**config.mk**
```make
export PLATFORM = ihp-sg13g2
export DESIGN_NAME = wb_resolve_unit
export DESIGN_NICKNAME = d
export VERILOG_FILES = /design/src/rtl/wb_resolve_unit.sv
export SDC_FILE = /design/constraint.sdc
export NUM_CORES = 1
export LEC_CHECK = 0
export BUFFER_PORTS_ARGS = -buffer_cell sg13g2_buf_1
export CELL_PAD_IN_SITES_DETAIL_PLACEMENT = 1
export CELL_PAD_IN_SITES_GLOBAL_PLACEMENT = 2
export CORE_MARGIN = 20
export CORE_UTILIZATION = 16
export CTS_BUF_LIST = sg13g2_buf_8
export DETAILED_ROUTE_END_ITERATION = 12
export MAX_ROUTING_LAYER = Metal4
export PLACE_DENSITY = 0.85
export SYNTH_ARGS = -nofsm -noshare
export SYNTH_HDL_FRONTEND = slang
export SYNTH_SLANG_ARGS = --single-unit
```
**constraint.sdc**
```tcl
create_clock -name clk -period 2.43 [get_ports clk]
set_input_delay 0 -clock clk [delete_from_list [all_inputs] [get_ports clk]]
set_output_delay 0 -clock clk [all_outputs]
set_load 0.01 [all_outputs]
```
**src/rtl/wb_resolve_unit.sv**
```systemverilog
// rtl/wb_resolve_unit.sv - lc3b writeback/resolve stage with CC register, branch redirect and squash FSM (optional WB_PERF_CNT_EN counters)
module wb_resolve_unit #(
   parameter int WIDTH       = 16,
   parameter int REGW        = 3,
   parameter int NUM_SRC     = 4,
   parameter int SELW        = 2,
   parameter int FLUSH_DEPTH = 3,
   parameter int CNTW        = 16
) (
   input  logic                     clk,
   input  logic                     reset,
   input  logic                     valid_in,
   input  logic                     stall,
   input  logic [SELW-1:0]          src_sel,
   input  logic [NUM_SRC*WIDTH-1:0] src_data,
   input  logic [REGW-1:0]          dr_in,
   input  logic                     load_regfile_in,
   input  logic                     load_cc_in,
   input  logic                     is_br,
   input  logic                     is_jmp,
   input  logic [2:0]               nzp,
   input  logic [WIDTH-1:0]         br_target,
   output logic [WIDTH-1:0]         wbdata,
   output logic [REGW-1:0]          wbdr,
   output logic                     load_regfile,
   output logic [2:0]               cc_out,
   output logic                     redirect,
   output logic [WIDTH-1:0]         redirect_pc,
   output logic                     flush,
   output logic                     flush_busy,
   output logic [CNTW-1:0]          retired_cnt,
   output logic [CNTW-1:0]          taken_cnt
);

   localparam int CW = (FLUSH_DEPTH > 1) ? $clog2(FLUSH_DEPTH) : 1;

   typedef enum logic {RUN = 1'b0, SQUASH = 1'b1} state_t;

   state_t        state_q, state_d;
   logic [CW-1:0] cnt_q, cnt_d;
   logic [2:0]    cc_q;
   logic          act;
   logic          taken;
   logic          in_squash;

   // {n,z,p} from a writeback value; exactly one bit is ever set
   function automatic logic [2:0] gencc(input logic [WIDTH-1:0] d);
      if (d[WIDTH-1])      return 3'b100;
      else if (d == '0)    return 3'b010;
      else                 return 3'b001;
   endfunction

   // Source mux; selects beyond NUM_SRC read as zero
   always_comb begin
      wbdata = '0;
      for (int k = 0; k < NUM_SRC; k++) begin
         if (src_sel == SELW'(k)) wbdata = src_data[k*WIDTH +: WIDTH];
      end
   end

   assign wbdr        = dr_in;
   assign redirect_pc = br_target;
   assign cc_out      = cc_q;

   // A packet only acts in RUN, unstalled and out of reset; taken uses the CC before this packet's update
   assign in_squash = (state_q == SQUASH) & ~reset;
   assign act       = valid_in & ~stall & (state_q == RUN) & ~reset;
   assign taken     = is_jmp | (is_br & |(nzp & cc_q));

   // FSM state register
   always_ff @(posedge clk) begin
      if (reset) begin
         state_q <= RUN;
         cnt_q   <= '0;
      end else begin
         state_q <= state_d;
         cnt_q   <= cnt_d;
      end
   end

   // FSM next state: a redirect opens a window of FLUSH_DEPTH unstalled squash cycles
   always_comb begin
      state_d = state_q;
      cnt_d   = cnt_q;
      case (state_q)
         RUN: begin
            if (act & taken) begin
               state_d = SQUASH;
               cnt_d   = CW'(FLUSH_DEPTH - 1);
            end
         end
         SQUASH: begin
            if (!stall) begin
               if (cnt_q == '0) state_d = RUN;
               else             cnt_d   = cnt_q - CW'(1);
            end
         end
         default: state_d = RUN;
      endcase
   end

   // FSM outputs
   always_comb begin
      redirect     = act & taken;
      load_regfile = act & load_regfile_in;
      flush_busy   = in_squash;
      flush        = (act & taken) | in_squash;
   end

   // Architectural condition codes
   always_ff @(posedge clk) begin
      if (reset)                  cc_q <= 3'b010;
      else if (act & load_cc_in)  cc_q <= gencc(wbdata);
   end

`ifdef WB_PERF_CNT_EN
   logic [CNTW-1:0] retired_q, taken_q;

   // Retire/redirect counters, wrapping modulo 2**CNTW
   always_ff @(posedge clk) begin
      if (reset) begin
         retired_q <= '0;
         taken_q   <= '0;
      end else begin
         if (act)         retired_q <= retired_q + CNTW'(1);
         if (act & taken) taken_q   <= taken_q + CNTW'(1);
      end
   end

   assign retired_cnt = retired_q;
   assign taken_cnt   = taken_q;
`else
   assign retired_cnt = '0;
   assign taken_cnt   = '0;
`endif

endmodule

```
# [After elaboration in Yosys (flattened, before gate mapping)]
# Cells that the tools add are included.
[word_totals] input_bits=96 regBits=6 elab_cells=43
[classes] muxes=14 n_eq_ne=6 reduce_logical=5 bitwise=14 n_addsub=1
[ops] operator="$mux W16" count=4
[ops] operator="$logic_not A16 Y1" count=1
[ops] operator="$and A1 B1 Y1" count=8
[ops] operator="$mux W2" count=4
[ops] operator="$ne A2 B2 Y1 const B" count=3
[ops] operator="$eq A2 B2 Y1 const B" count=2
[ops] operator="$logic_not A2 Y1" count=2
[ops] operator="$pmux W2 S2" count=1
[ops] operator="$and A3 B3 Y3" count=1
[ops] operator="$mux W1" count=3
[ops] operator="$mux W3" count=1
[ops] operator="$not A1 Y1" count=3
[ops] operator="$reduce_and A3 Y1" count=1
[ops] operator="$reduce_or A3 Y1" count=1
[ops] operator="$eq A2 B1 Y1 const B" count=1
[ops] operator="$or A1 B1 Y1" count=2
[ops] operator="$pmux W1 S2" count=1
[ops] operator="$sub A2 B1 Y2 const B" count=1

# [Depth between registers and ports, before layout]
# Gate-level depths: netlist (run 1).
[logic_depth] depth_word=8 mapped_depth=7 mapped_depth_nobuf=5

# [Worst setup path before layout (run 1)]
# Ideal clock, no wire load.
[synth_timing] kind="input port to flip-flop" from="input src_sel[1]" to="register cc_q[0], in the netlist cc_out[0]" path_buffers=1 t_required_ps=2311 stages=6 path_slack_ps=1491 arrival_time_ps=820 path_cell_list="buf_4 mux4_1 nor4_2 nand4_1 a22oi_1 inv_1"
[synth_between] elab_chain_len=8 word_cells_on_any_way=11
[synth_lines] item="start: declaration" line="14" rtl="input logic [SELW-1:0] src_sel,"
[synth_lines] item="$logic_not A2 Y1" line="57" rtl="if (src_sel == SELW'(k)) wbdata = src_data[k*WIDTH +: WIDTH];"
[synth_lines] item="$mux W16 (3 in series)" line="57"
[synth_lines] item="$mux W16 (*)" line="57"
[synth_lines] item="via wbdata[6]" line="23" rtl="output logic [WIDTH-1:0] wbdata,"
[synth_lines] item="$logic_not A16 Y1 (*)" line="49" rtl="else if (d == '0) return 3'b010;"
[synth_lines] item="$mux W2 (*)" line="49"
[synth_lines] item="$mux W3 (*)" line="48" rtl="if (d[WIDTH-1]) return 3'b100;"
[synth_lines] item="end signal: assignment" line="113" rtl="else if (act & load_cc_in) cc_q <= gencc(wbdata);"
[synth_lines] item="end: declaration" line="41" rtl="logic [2:0] cc_q;"
# Mark *: on every way through the listed nets, which the timed path passes. The rest lies on a longest branch.
# A chain may end at the register's enable or synchronous reset.

# [Worst setup path after layout (run 1)]
[layout_timing] from="input src_sel[0]" to="register cc_q[0], in the netlist cc_out[0]"
[layout_between] elab_chain_len=8 word_cells_on_any_way=11
[layout_lines] item="$logic_not A2 Y1" line="57"
[layout_lines] item="$mux W16 (3 in series)" line="57"
[layout_lines] item="$mux W16 (*)" line="57"
[layout_lines] item="$logic_not A16 Y1" line="49"
[layout_lines] item="$mux W2" line="49"
[layout_lines] item="$mux W3 (*)" line="48"
# Mark *: on every way between the ends. The rest lies on a longest branch, timed or not.

==> results of run 1 <==
[state kept, by name, indices dropped and copies added (netlist names)]
name,count
cnt_q,2
cc_out,3
state_q,1
[cell families (layout without fill, tap and decap cells)]
group | count (synthesis) | count (layout) | synth area share, %
AO/OA/AOI/OAI | 11 | 11 | 5.78
other | 2 | 38 | 0.812
flip-flops | 6 | 6 | 16.4
multiplexers | 16 | 16 | 34.1
AND/OR/NAND/NOR | 21 | 21 | 13.1
buffers and inverters | 61 | 112 | 29.7
[through the flow]
| step | cell area, um^2 | hold WS [ns] |
|---|---|---|
| after floorplan | 2050 | 0.0527 |
| after global placement | 2300 | 0.0000401 |
| after detailed placement | 2300 | 0.0000401 |
| after CTS | 2370 | 0.0000401 |
| after global routing | 2370 | 0.0000773 |
| final | 2370 | 0.00000702 |
[cell usage in the layout (no fill, tap or decap)]
master and count:
inv_1 6, o21ai_1 5, nor2_1 2, nor2b_1 1, buf_1 103, a22oi_1 2, tielo 32, tiehi 6
nand3_1 1, nand2_1 6, buf_8 3, nor3_1 2, nand2b_1 1, dfrbpq_1 6, nand4_1 2, and2_1 1
mux4_1 16, nor4_2 4, a21oi_1 4, and3_1 1
[worst reg2reg max path, delay by kind of cell, from the launching register on]
kind,cells,stage delay [ns]
AO/OA/AOI/OAI,4,0.47
AND/OR/NAND/NOR,1,0.11
flip-flops,1,0.19
[layout make-up]
| cell class | instances | area [um^2] |
|---|---|---|
| fillers | 833 | 8360 |
| multi-input cells | 48 | 947 |
| repair buffers | 103 | 748 |
| flip-flops and latches | 6 | 294 |
| tie cells | 38 | 276 |
| clock buffers | 3 | 70.8 |
| inverters | 6 | 32.7 |
[metal layers]
| metal | vias to the layer above | part of all wire (%) |
|---|---|---|
| Metal1 | 523 | - |
| Metal2 | 442 | 55 |
| Metal3 | 2 | 45 |
| Metal4 | 0 | 0.10 |
| Metal5 | - | 0 |
[report_power, final]
| group | internal, mW | switching [mW] |
|---|---|---|
| Sequential | 0.137 | 0.00159 |
| Clock | 0.0904 | 0.0300 |
| Combinational | 0.0625 | 0.0667 |
| Total | 0.289 | 0.0983 |
[how the worst max path moves through the flow]
stage | end | slack, ns | cells after the start
CTS | cc_out[0] | 1.01 | 7
floorplan | cc_out[0] | 1.49 | 6
global route | cc_out[0] | 0.93 | 7
finish | cc_out[0] | 1.0 | 7
detailed placement | cc_out[0] | 0.88 | 7
global placement | cc_out[0] | 0.95 | 7
==> metrics.txt, run 1 <==
status=completed; Critical Path End Type=register; post-layout min period=1.43 ns; die area=21200 um^2; GRT Metal3 Usage=6.62%; HP Start=br_target[2]; routed wl Metal3=3020 um; Lkg Pwr=512 nW; later-pin clock latency in the skew report=0.12 ns; Setup Total Neg Slack=0 ns; WL Metal4=7 um; Post-synth top cells=buf_1, mux4_1, dfrbpq_1, inv_1, nand2_1; CTS Hold Bufs=0; Max H-tree Level=1; area fraction of the dominant cell type after synthesis=34.1%; delay of the slowest critical-path stage=0.36 ns; Routed WL=6680 um; Avg WL per Cell=32.7 um; Yosys warnings=1; Hold Crit Class=in -> out; setup violators final=0; Top Usage Layer GRT=Metal2; clock root buffer=buf_8; r2r setup slk=1.53 ns; Metal2 Usage GRT=10.6%; gr usage total=5.82%; hold endpoint=redirect_pc[2]; mapped cell area=1790 um^2; Slowest-stage cell, CP=mux4_1; CTS Sinks=6; Vias=967; post-synth top area cell=mux4_1; Clock Tree Buf Depth=2; Crit Path Category=in -> reg; Syn Area/Cell=15.3 um^2; Rel. slew slack=88.1%; Critical path origin=src_sel[0]; Most used DFF post-synth=dfrbpq_1; DP Cell Count=201; top-count cell post-synth=buf_1; setup bufs post-CTS=0; VDD IR max=0.00119 V; Post-Layout Cell Count=204; vias in the first global route=1139; Tapcell Cnt=0; unrepaired setup endpoints after global routing=false; # DRC=0; Power per Cell Area=164 nW/um^2; max-cap violation count=0; die height=146 um; WHS Path Cells=0; TritonCTS clock tree=done; top cell family by delay on the critical path=buffers and inverters; share of cells above drive strength 1=3.43%; GPL Wtd Cong=0.776; clock-pin slew on the worst setup and hold paths=0.02 ns; ANT cells=0; Resize count post-CTS=0; Max Slew Vio Count=0; Post-Synthesis Cells=117; worst setup margin=0.998 ns; IO Pins=170; first-pass GRT wire length=9450 um; via/cell ratio=4.74; Critical R2R Launch=cc_out[1]; largest net degree at the start of global routing=9; fmax=0.698 GHz; most frequent CP cell=buf_1; fin util=22.1%; worst path required time=2.43 ns; pre-CTS WS=0.879 ns; buffers added on ports=99; worst reg2reg endpoint=cnt_q[0]; crit path cell chain=buf_1 > buf_1 > mux4_1 > nor4_2 > nand4_1 > a22oi_1 > inv_1; CTS Buf Count=3; placed wire-length estimate=6340 um; Post-DRT Antenna Nets=0; Die X-Extent=146 um; Worst Max-Slew Pin Slew=0.297 ns; synth-to-layout area growth=32.5%; Final Hold Viols=0; cell row count=27; worst path bufs/invs=3; core area=10700 um^2; First-pass DRT Iterations=2; FF-to-FF path depth=5; antenna violations before repair=0; CP Max Fanout=8; Starting DRT DRC Count=22; sequential fraction of the synthesis area=16.4%; Setup Skew=0.000450 ns; Tcrit/Tclk final=58.9%; Final nets=302; max-fanout violation count=0; Synth cell types=22; GRT overflow=0; top cells by area, synth=mux4_1, buf_1, dfrbpq_1, buf_16, nor4_2; GR Util Metal4=0%; Pwr Total=0.388 mW; Setup crit start kind=input port; Starting Density=16.7%; Data arrival, critical path=1.44 ns; routed length on Metal2=3650 um; Synth Register Bits=6
(Power assumes the default switching activity.)
==> run 2, diff against run 1 <==
--- a/config.mk
+++ b/config.mk
@@ -9,11 +9,11 @@
 export CELL_PAD_IN_SITES_DETAIL_PLACEMENT = 1
 export CELL_PAD_IN_SITES_GLOBAL_PLACEMENT = 2
 export CORE_MARGIN = 20
-export CORE_UTILIZATION = 16
+export CORE_UTILIZATION = 14
 export CTS_BUF_LIST = sg13g2_buf_8
 export DETAILED_ROUTE_END_ITERATION = 12
 export MAX_ROUTING_LAYER = Metal4
-export PLACE_DENSITY = 0.85
+export PLACE_DENSITY = 0.79
 export SYNTH_ARGS = -nofsm -noshare
 export SYNTH_HDL_FRONTEND = slang
 export SYNTH_SLANG_ARGS = --single-unit
==> constraint.sdc (replaced) <==
create_clock -name clk -period 1.3 [get_ports clk]
set_input_delay 0 -clock clk [delete_from_list [all_inputs] [get_ports clk]]
set_output_delay 0 -clock clk [all_outputs]
set_load 0.01 [all_outputs]
==> run 2 against run 1 <==
  * Wire length increased by 4.3%
  * Power increased by 90%
  * Critical path depth increased by 1
  * Highest routed layer unchanged
  * Via count increased by 3.1%
==> metrics.txt, run 2 (same netlist as run 1, synthesis figures left out) <==
first-pass GRT wire length=9700 um (+2.6%); crit path cell chain=buf_1 > buf_4 > buf_8 > mux4_1 > nor4_2 > nand4_1 > a22oi_1 > inv_1; sequential power share=35.0% (-0.6 points); placed wire-length estimate=6630 um (+4.7%); unrepaired setup endpoints after global routing=false; status=completed; Sw Pwr=0.191 mW (+94%); Clock Tree Buf Depth=2 (unchanged); share of cells above drive strength 1=5.34% (+1.9 points); Power per Cell Area=306 nW/um^2 (+87%); synth-to-layout area growth=34.8%; GPL Wtd Cong=0.804 (+3.7%); Crit Path Category=in -> reg; Starting Density=14.5% (-2.2 points); Storage cell area=294 um^2 (unchanged); Starting DRT DRC Count=22 (unchanged); worst path bufs/invs=4 (+1); setup violators final=0 (unchanged); gr usage total=5.41% (-0.40 points); DP Cell Count=203 (+1.0%); Tcrit/Tclk final=80.4%; Logic pwr share=34.1% (+0.8 points); Worst Max-Slew Pin Slew=0.307 ns (+0.0100 ns); via/cell ratio=4.84 (+2.1%); GRT overflow=0 (unchanged); Critical Path End Type=register; Slowest-stage cell, CP=mux4_1; cell row count=29 (+7.4%); Setup Skew=0.000303 ns (-0.000147 ns); largest net degree at the start of global routing=9 (unchanged); TritonCTS clock tree=done; max-fanout violation count=0 (unchanged); Lkg Pwr=608 nW (+19%); Data arrival, critical path=1.05 ns (-0.39 ns); core area=12400 um^2 (+15%); fmax=0.957 GHz; clock-pin slew on the worst setup and hold paths=0.02 ns (about the same); Post-Layout Cell Count=206 (+0.98%); Avg WL per Cell=33.8 um (+3.2%); Multi-input gate area=947 um^2 (unchanged); top cell family by delay on the critical path=buffers and inverters; First-pass DRT Iterations=3 (+1); Clk pwr share=30.8% (-0.3 points); later-pin clock latency in the skew report=0.12 ns (about the same); commonest non-fill, non-tap cell in the layout=buf_1; ANT cells=0 (unchanged); CTS Sinks=6 (unchanged); CP Max Fanout=8 (unchanged); Tapcell Cnt=0 (unchanged); delay of the slowest critical-path stage=0.25 ns (-0.11 ns); VDD IR max=0.00623 V (+420%); IO Pins=170 (unchanged); Hold Crit Class=in -> out; Final Hold Viols=0 (unchanged); GRT Metal3 Usage=7.93% (+1.3 points); buffers added on ports=99 (unchanged); Setup Total Neg Slack=0 ns (unchanged); die area=23400 um^2 (+10%); Max Slew Vio Count=0 (unchanged); GR Util Metal4=0.0585% (+0.058 points); worst path required time=1.30 ns (-1.13 ns); Final nets=304 (+0.66%); Internal=0.546 mW (+89%); Routed WL=6960 um (+4.3%); vias in the first global route=1252 (+9.9%); clock root buffer=buf_8; CTS Buf Count=3 (unchanged); # DRC=0 (unchanged); die height=153 um (+5.0%); max-cap violation count=0 (unchanged); post-layout min period=1.04 ns; pre-CTS WS=0.104 ns (-0.775 ns); Setup crit start kind=input port; Sw Ratio=25.9% (+0.57 points); antenna violations before repair=0 (unchanged); FILL cells=982 (+18%); worst setup margin=0.255 ns (-0.743 ns); commonest non-fill, non-tap cells in the layout=buf_1, tielo, mux4_1; Vias=997 (+3.1%); Metal2 Usage GRT=7.47% (-3.1 points); Post-DRT Antenna Nets=0 (unchanged); Resize count post-CTS=0 (unchanged); Max H-tree Level=1 (unchanged); Largest register FFs=3 (unchanged); Rel. slew slack=87.7% (-0.40 points); Top Usage Layer GRT=Metal3; Die X-Extent=153 um (+5.0%); setup bufs post-CTS=0 (unchanged); CTS Hold Bufs=0 (unchanged)
run 2: area by class of cell:
type,count,share of cell area [%]
multi-input cells,48,39.3
repair buffers,105,32.8
flip-flops and latches,6,12.2
tie cells,38,11.4
clock buffers,3,2.94
inverters,6,1.36
run 2: worst register-to-register path, delay by kind of cell (launching register included):
family                 cells  stage delay, ns
and+or+nand+nor            3            0.53
buffers and inverters      1            0.04
AOI/OAI and AO/OA          1            0.09
DFF                        1            0.18
run 2: stage by stage:
step	hold WS (ns)	utilization [%]	instance area, um^2	total power [mW]
after floorplan	0.0527	-	2050	0.447
after global placement	0.0000401	18.9	2340	0.504
after detailed placement	0.0000401	18.9	2340	0.509
after CTS	0.0000401	19.5	2410	0.739
after global routing	0.0000783	19.5	2410	0.774
final	0.00000777	19.5	2410	0.737
run 2: final timing paths:
kind / from / endpoint / slack [ns] / cells after the start
setup reg to reg: state_q / cc_out[0] / 0.34 / 5
hold reg to reg: cc_out[2] / cc_out[2] / 0.31 / 2
hold / removal: br_target[1] / redirect_pc[1] / 0.000008 / 0
setup / recovery: src_sel[0] / cc_out[0] / 0.26 / 8
run 2: layer usage:
layer   routed length (um)  share of wire (%)
Metal5                   0                  0
Metal3                3950                 57
Metal4                  26               0.37
Metal2                2990                 43
run 2: power groups by stage:
stage,registers (mW),clock network [mW],logic [mW]
2_1_floorplan,0.260,0,0.187
3_3_place_gp,0.260,0,0.245
3_5_place_dp,0.260,0,0.249
4_1_cts,0.258,0.230,0.250
5_1_grt,0.259,0.240,0.275
6_report,0.258,0.227,0.252
==> run 3, diff against run 2 <==
--- a/config.mk
+++ b/config.mk
@@ -9,11 +9,11 @@
 export CELL_PAD_IN_SITES_DETAIL_PLACEMENT = 1
 export CELL_PAD_IN_SITES_GLOBAL_PLACEMENT = 2
 export CORE_MARGIN = 20
-export CORE_UTILIZATION = 14
+export CORE_UTILIZATION = 15
 export CTS_BUF_LIST = sg13g2_buf_8
 export DETAILED_ROUTE_END_ITERATION = 12
 export MAX_ROUTING_LAYER = Metal4
-export PLACE_DENSITY = 0.79
+export PLACE_DENSITY = 0.81
 export SYNTH_ARGS = -nofsm -noshare
 export SYNTH_HDL_FRONTEND = slang
 export SYNTH_SLANG_ARGS = --single-unit
==> constraint.sdc (replaced) <==
create_clock -name clk -period 1.08 [get_ports clk]
set_input_delay 0 -clock clk [delete_from_list [all_inputs] [get_ports clk]]
set_output_delay 0 -clock clk [all_outputs]
set_load 0.01 [all_outputs]
==> run 3 against run 2 <==
  * Power grew 21%
  * Clock-buffer cell count is the same
  * First-iteration DRC count grew 45%
  * Via count shrank 0.10%
  * Largest cell class unchanged
  * Clock power grew 18%
  * Critical path depth is the same
  * Sequential power grew 21%
  * Sequential share of layout area shrank 0.59 points
==> metrics.txt, run 3 (same netlist as run 1, synthesis figures left out) <==
cell row count=28 (-3.4%); Final nets=310 (+2.0%); First-pass DRT Iterations=4 (+1); Critical Path End Type=register; Setup Total Neg Slack=0 ns (unchanged); worst path required time=1.08 ns (-0.22 ns); Starting Density=15.5% (+1.0 points); r2r setup slk=0.20 ns (-0.14 ns); GPL Wtd Cong=0.782 (-2.8%); CTS Sinks=6 (unchanged); max-fanout violation count=0 (unchanged); Hold Crit Class=in -> out; post-layout min period=0.978 ns; Max H-tree Level=1 (unchanged); Die X-Extent=149 um (-2.5%); synth-to-layout area growth=41.6%; status=completed; Setup crit start kind=input port; VDD IR max=0.00875 V (+40%); ANT cells=0 (unchanged); Data arrival, critical path=0.98 ns (-0.07 ns); routed length on Metal2=3490 um (+17%); Clock Tree Buf Depth=2 (unchanged); Routed WL=6790 um (-2.5%); later-pin clock latency in the skew report=0.12 ns (about the same); CP Max Fanout=7 (-1); CTS Buf Count=3 (unchanged); vias in the first global route=1217 (-2.8%); fmax=1.02 GHz; die area=22200 um^2 (-4.9%); commonest non-fill, non-tap cell in the layout=buf_1; TritonCTS clock tree=done; gr usage total=5.64% (+0.22 points); Largest register FFs=3 (unchanged); # DRC=0 (unchanged); antenna violations before repair=0 (unchanged); Setup Skew=0.000356 ns (+0.0000528 ns); Tapcell Cnt=0 (unchanged); clock-pin slew on the worst setup and hold paths=0.02 ns (about the same); Max Slew Vio Count=0 (unchanged); Hold Slack=0.00000785 ns (+0.0000000775 ns); largest net degree at the start of global routing=9 (unchanged); Worst Max-Slew Pin Slew=0.263 ns (-0.0444 ns); die height=149 um (-2.5%); setup bufs post-CTS=0 (unchanged); DP Cell Count=209 (+3.0%); placed wire-length estimate=6420 um (-3.2%); Final Hold Viols=0 (unchanged); Power per Cell Area=353 nW/um^2 (+15%); Post-DRT Antenna Nets=0 (unchanged); IO Pins=170 (unchanged); via/cell ratio=4.70 (-2.9%); Crit Path Category=in -> reg; clock root buffer=buf_8; WL Metal4=41 um (+58%); Avg WL per Cell=32.0 um (-5.3%); Resize count post-CTS=0 (unchanged); Rel. slew slack=89.5% (+1.8 points); Lkg Pwr=550 nW (-9.5%); unrepaired setup endpoints after global routing=false; Post-Layout Cell Count=212 (+2.9%); routed wl Metal3=3260 um (-17%); commonest non-fill, non-tap cells in the layout=buf_1, tielo, mux4_1; max-cap violation count=0 (unchanged); share of cells above drive strength 1=6.13% (+0.79 points); GRT overflow=0 (unchanged); first-pass GRT wire length=9600 um (-0.97%); buffers added on ports=99 (unchanged); Tcrit/Tclk final=90.6%; setup violators final=0 (unchanged); core area=11500 um^2 (-6.7%); CTS Hold Bufs=0 (unchanged); Vias=996 (-0.10%); Starting DRT DRC Count=32 (+45%)
[run 3: cell types whose count changed in the layout (fill, tap and decap cells not counted), sizes merged]
| cell | before | now |
|---|---|---|
| buf | 108 | 114 |
[run 3: report_power, final]
part	internal (mW)	total, mW	switching, mW
sequential	0.307	0.311	0.00350
combinational	0.162	0.316	0.154
clock	0.203	0.268	0.0638
total	0.673	0.894	0.221
[run 3: worst paths after layout]
kind / to / from / depth (start not counted)
setup / recovery: cc_out[0] / src_sel[0] / 8
setup reg to reg: cc_out[0] / state_q / 5
hold / removal: redirect_pc[2] / br_target[2] / 0
hold reg to reg: cc_out[2] / cc_out[2] / 2
[run 3: layout make-up]
type	count	area (um^2)
Clock buffer	3	70.8
Fill cell	914	9000
Inverter	6	32.7
Multi-Input combinational cell	48	947
Sequential cell	6	294
Tie cell	38	276
Timing Repair Buffer	111	911
[run 3: metal layers]
metal	global-route usage (%)	vias to the layer above	part of all wire (%)
Metal2	9.71	452	51
Metal5	-	-	0
Metal1	-	542	-
Metal3	6.80	2	48
Metal4	0.0421	0	0.60
[run 3: through the flow]
stage / setup slack (ns) / util (%) / power (mW) / cell area [um^2]
floorplan: 0.141 / - / 0.538 / 2050
global placement: -0.0117 / 21.3 / 0.624 / 2460
detailed placement: -0.0295 / 21.3 / 0.628 / 2460
CTS: 0.0971 / 21.9 / 0.898 / 2530
global route: 0.0377 / 21.9 / 0.941 / 2530
finish: 0.102 / 21.9 / 0.894 / 2530
[run 3: critical path: stages]
cell,delay (ns)
buf_1,0.12
buf_8,0.13
buf_16,0.08
mux4_1,0.23
nor4_2,0.12
nand4_1,0.14
a22oi_1,0.11
inv_1,0.04
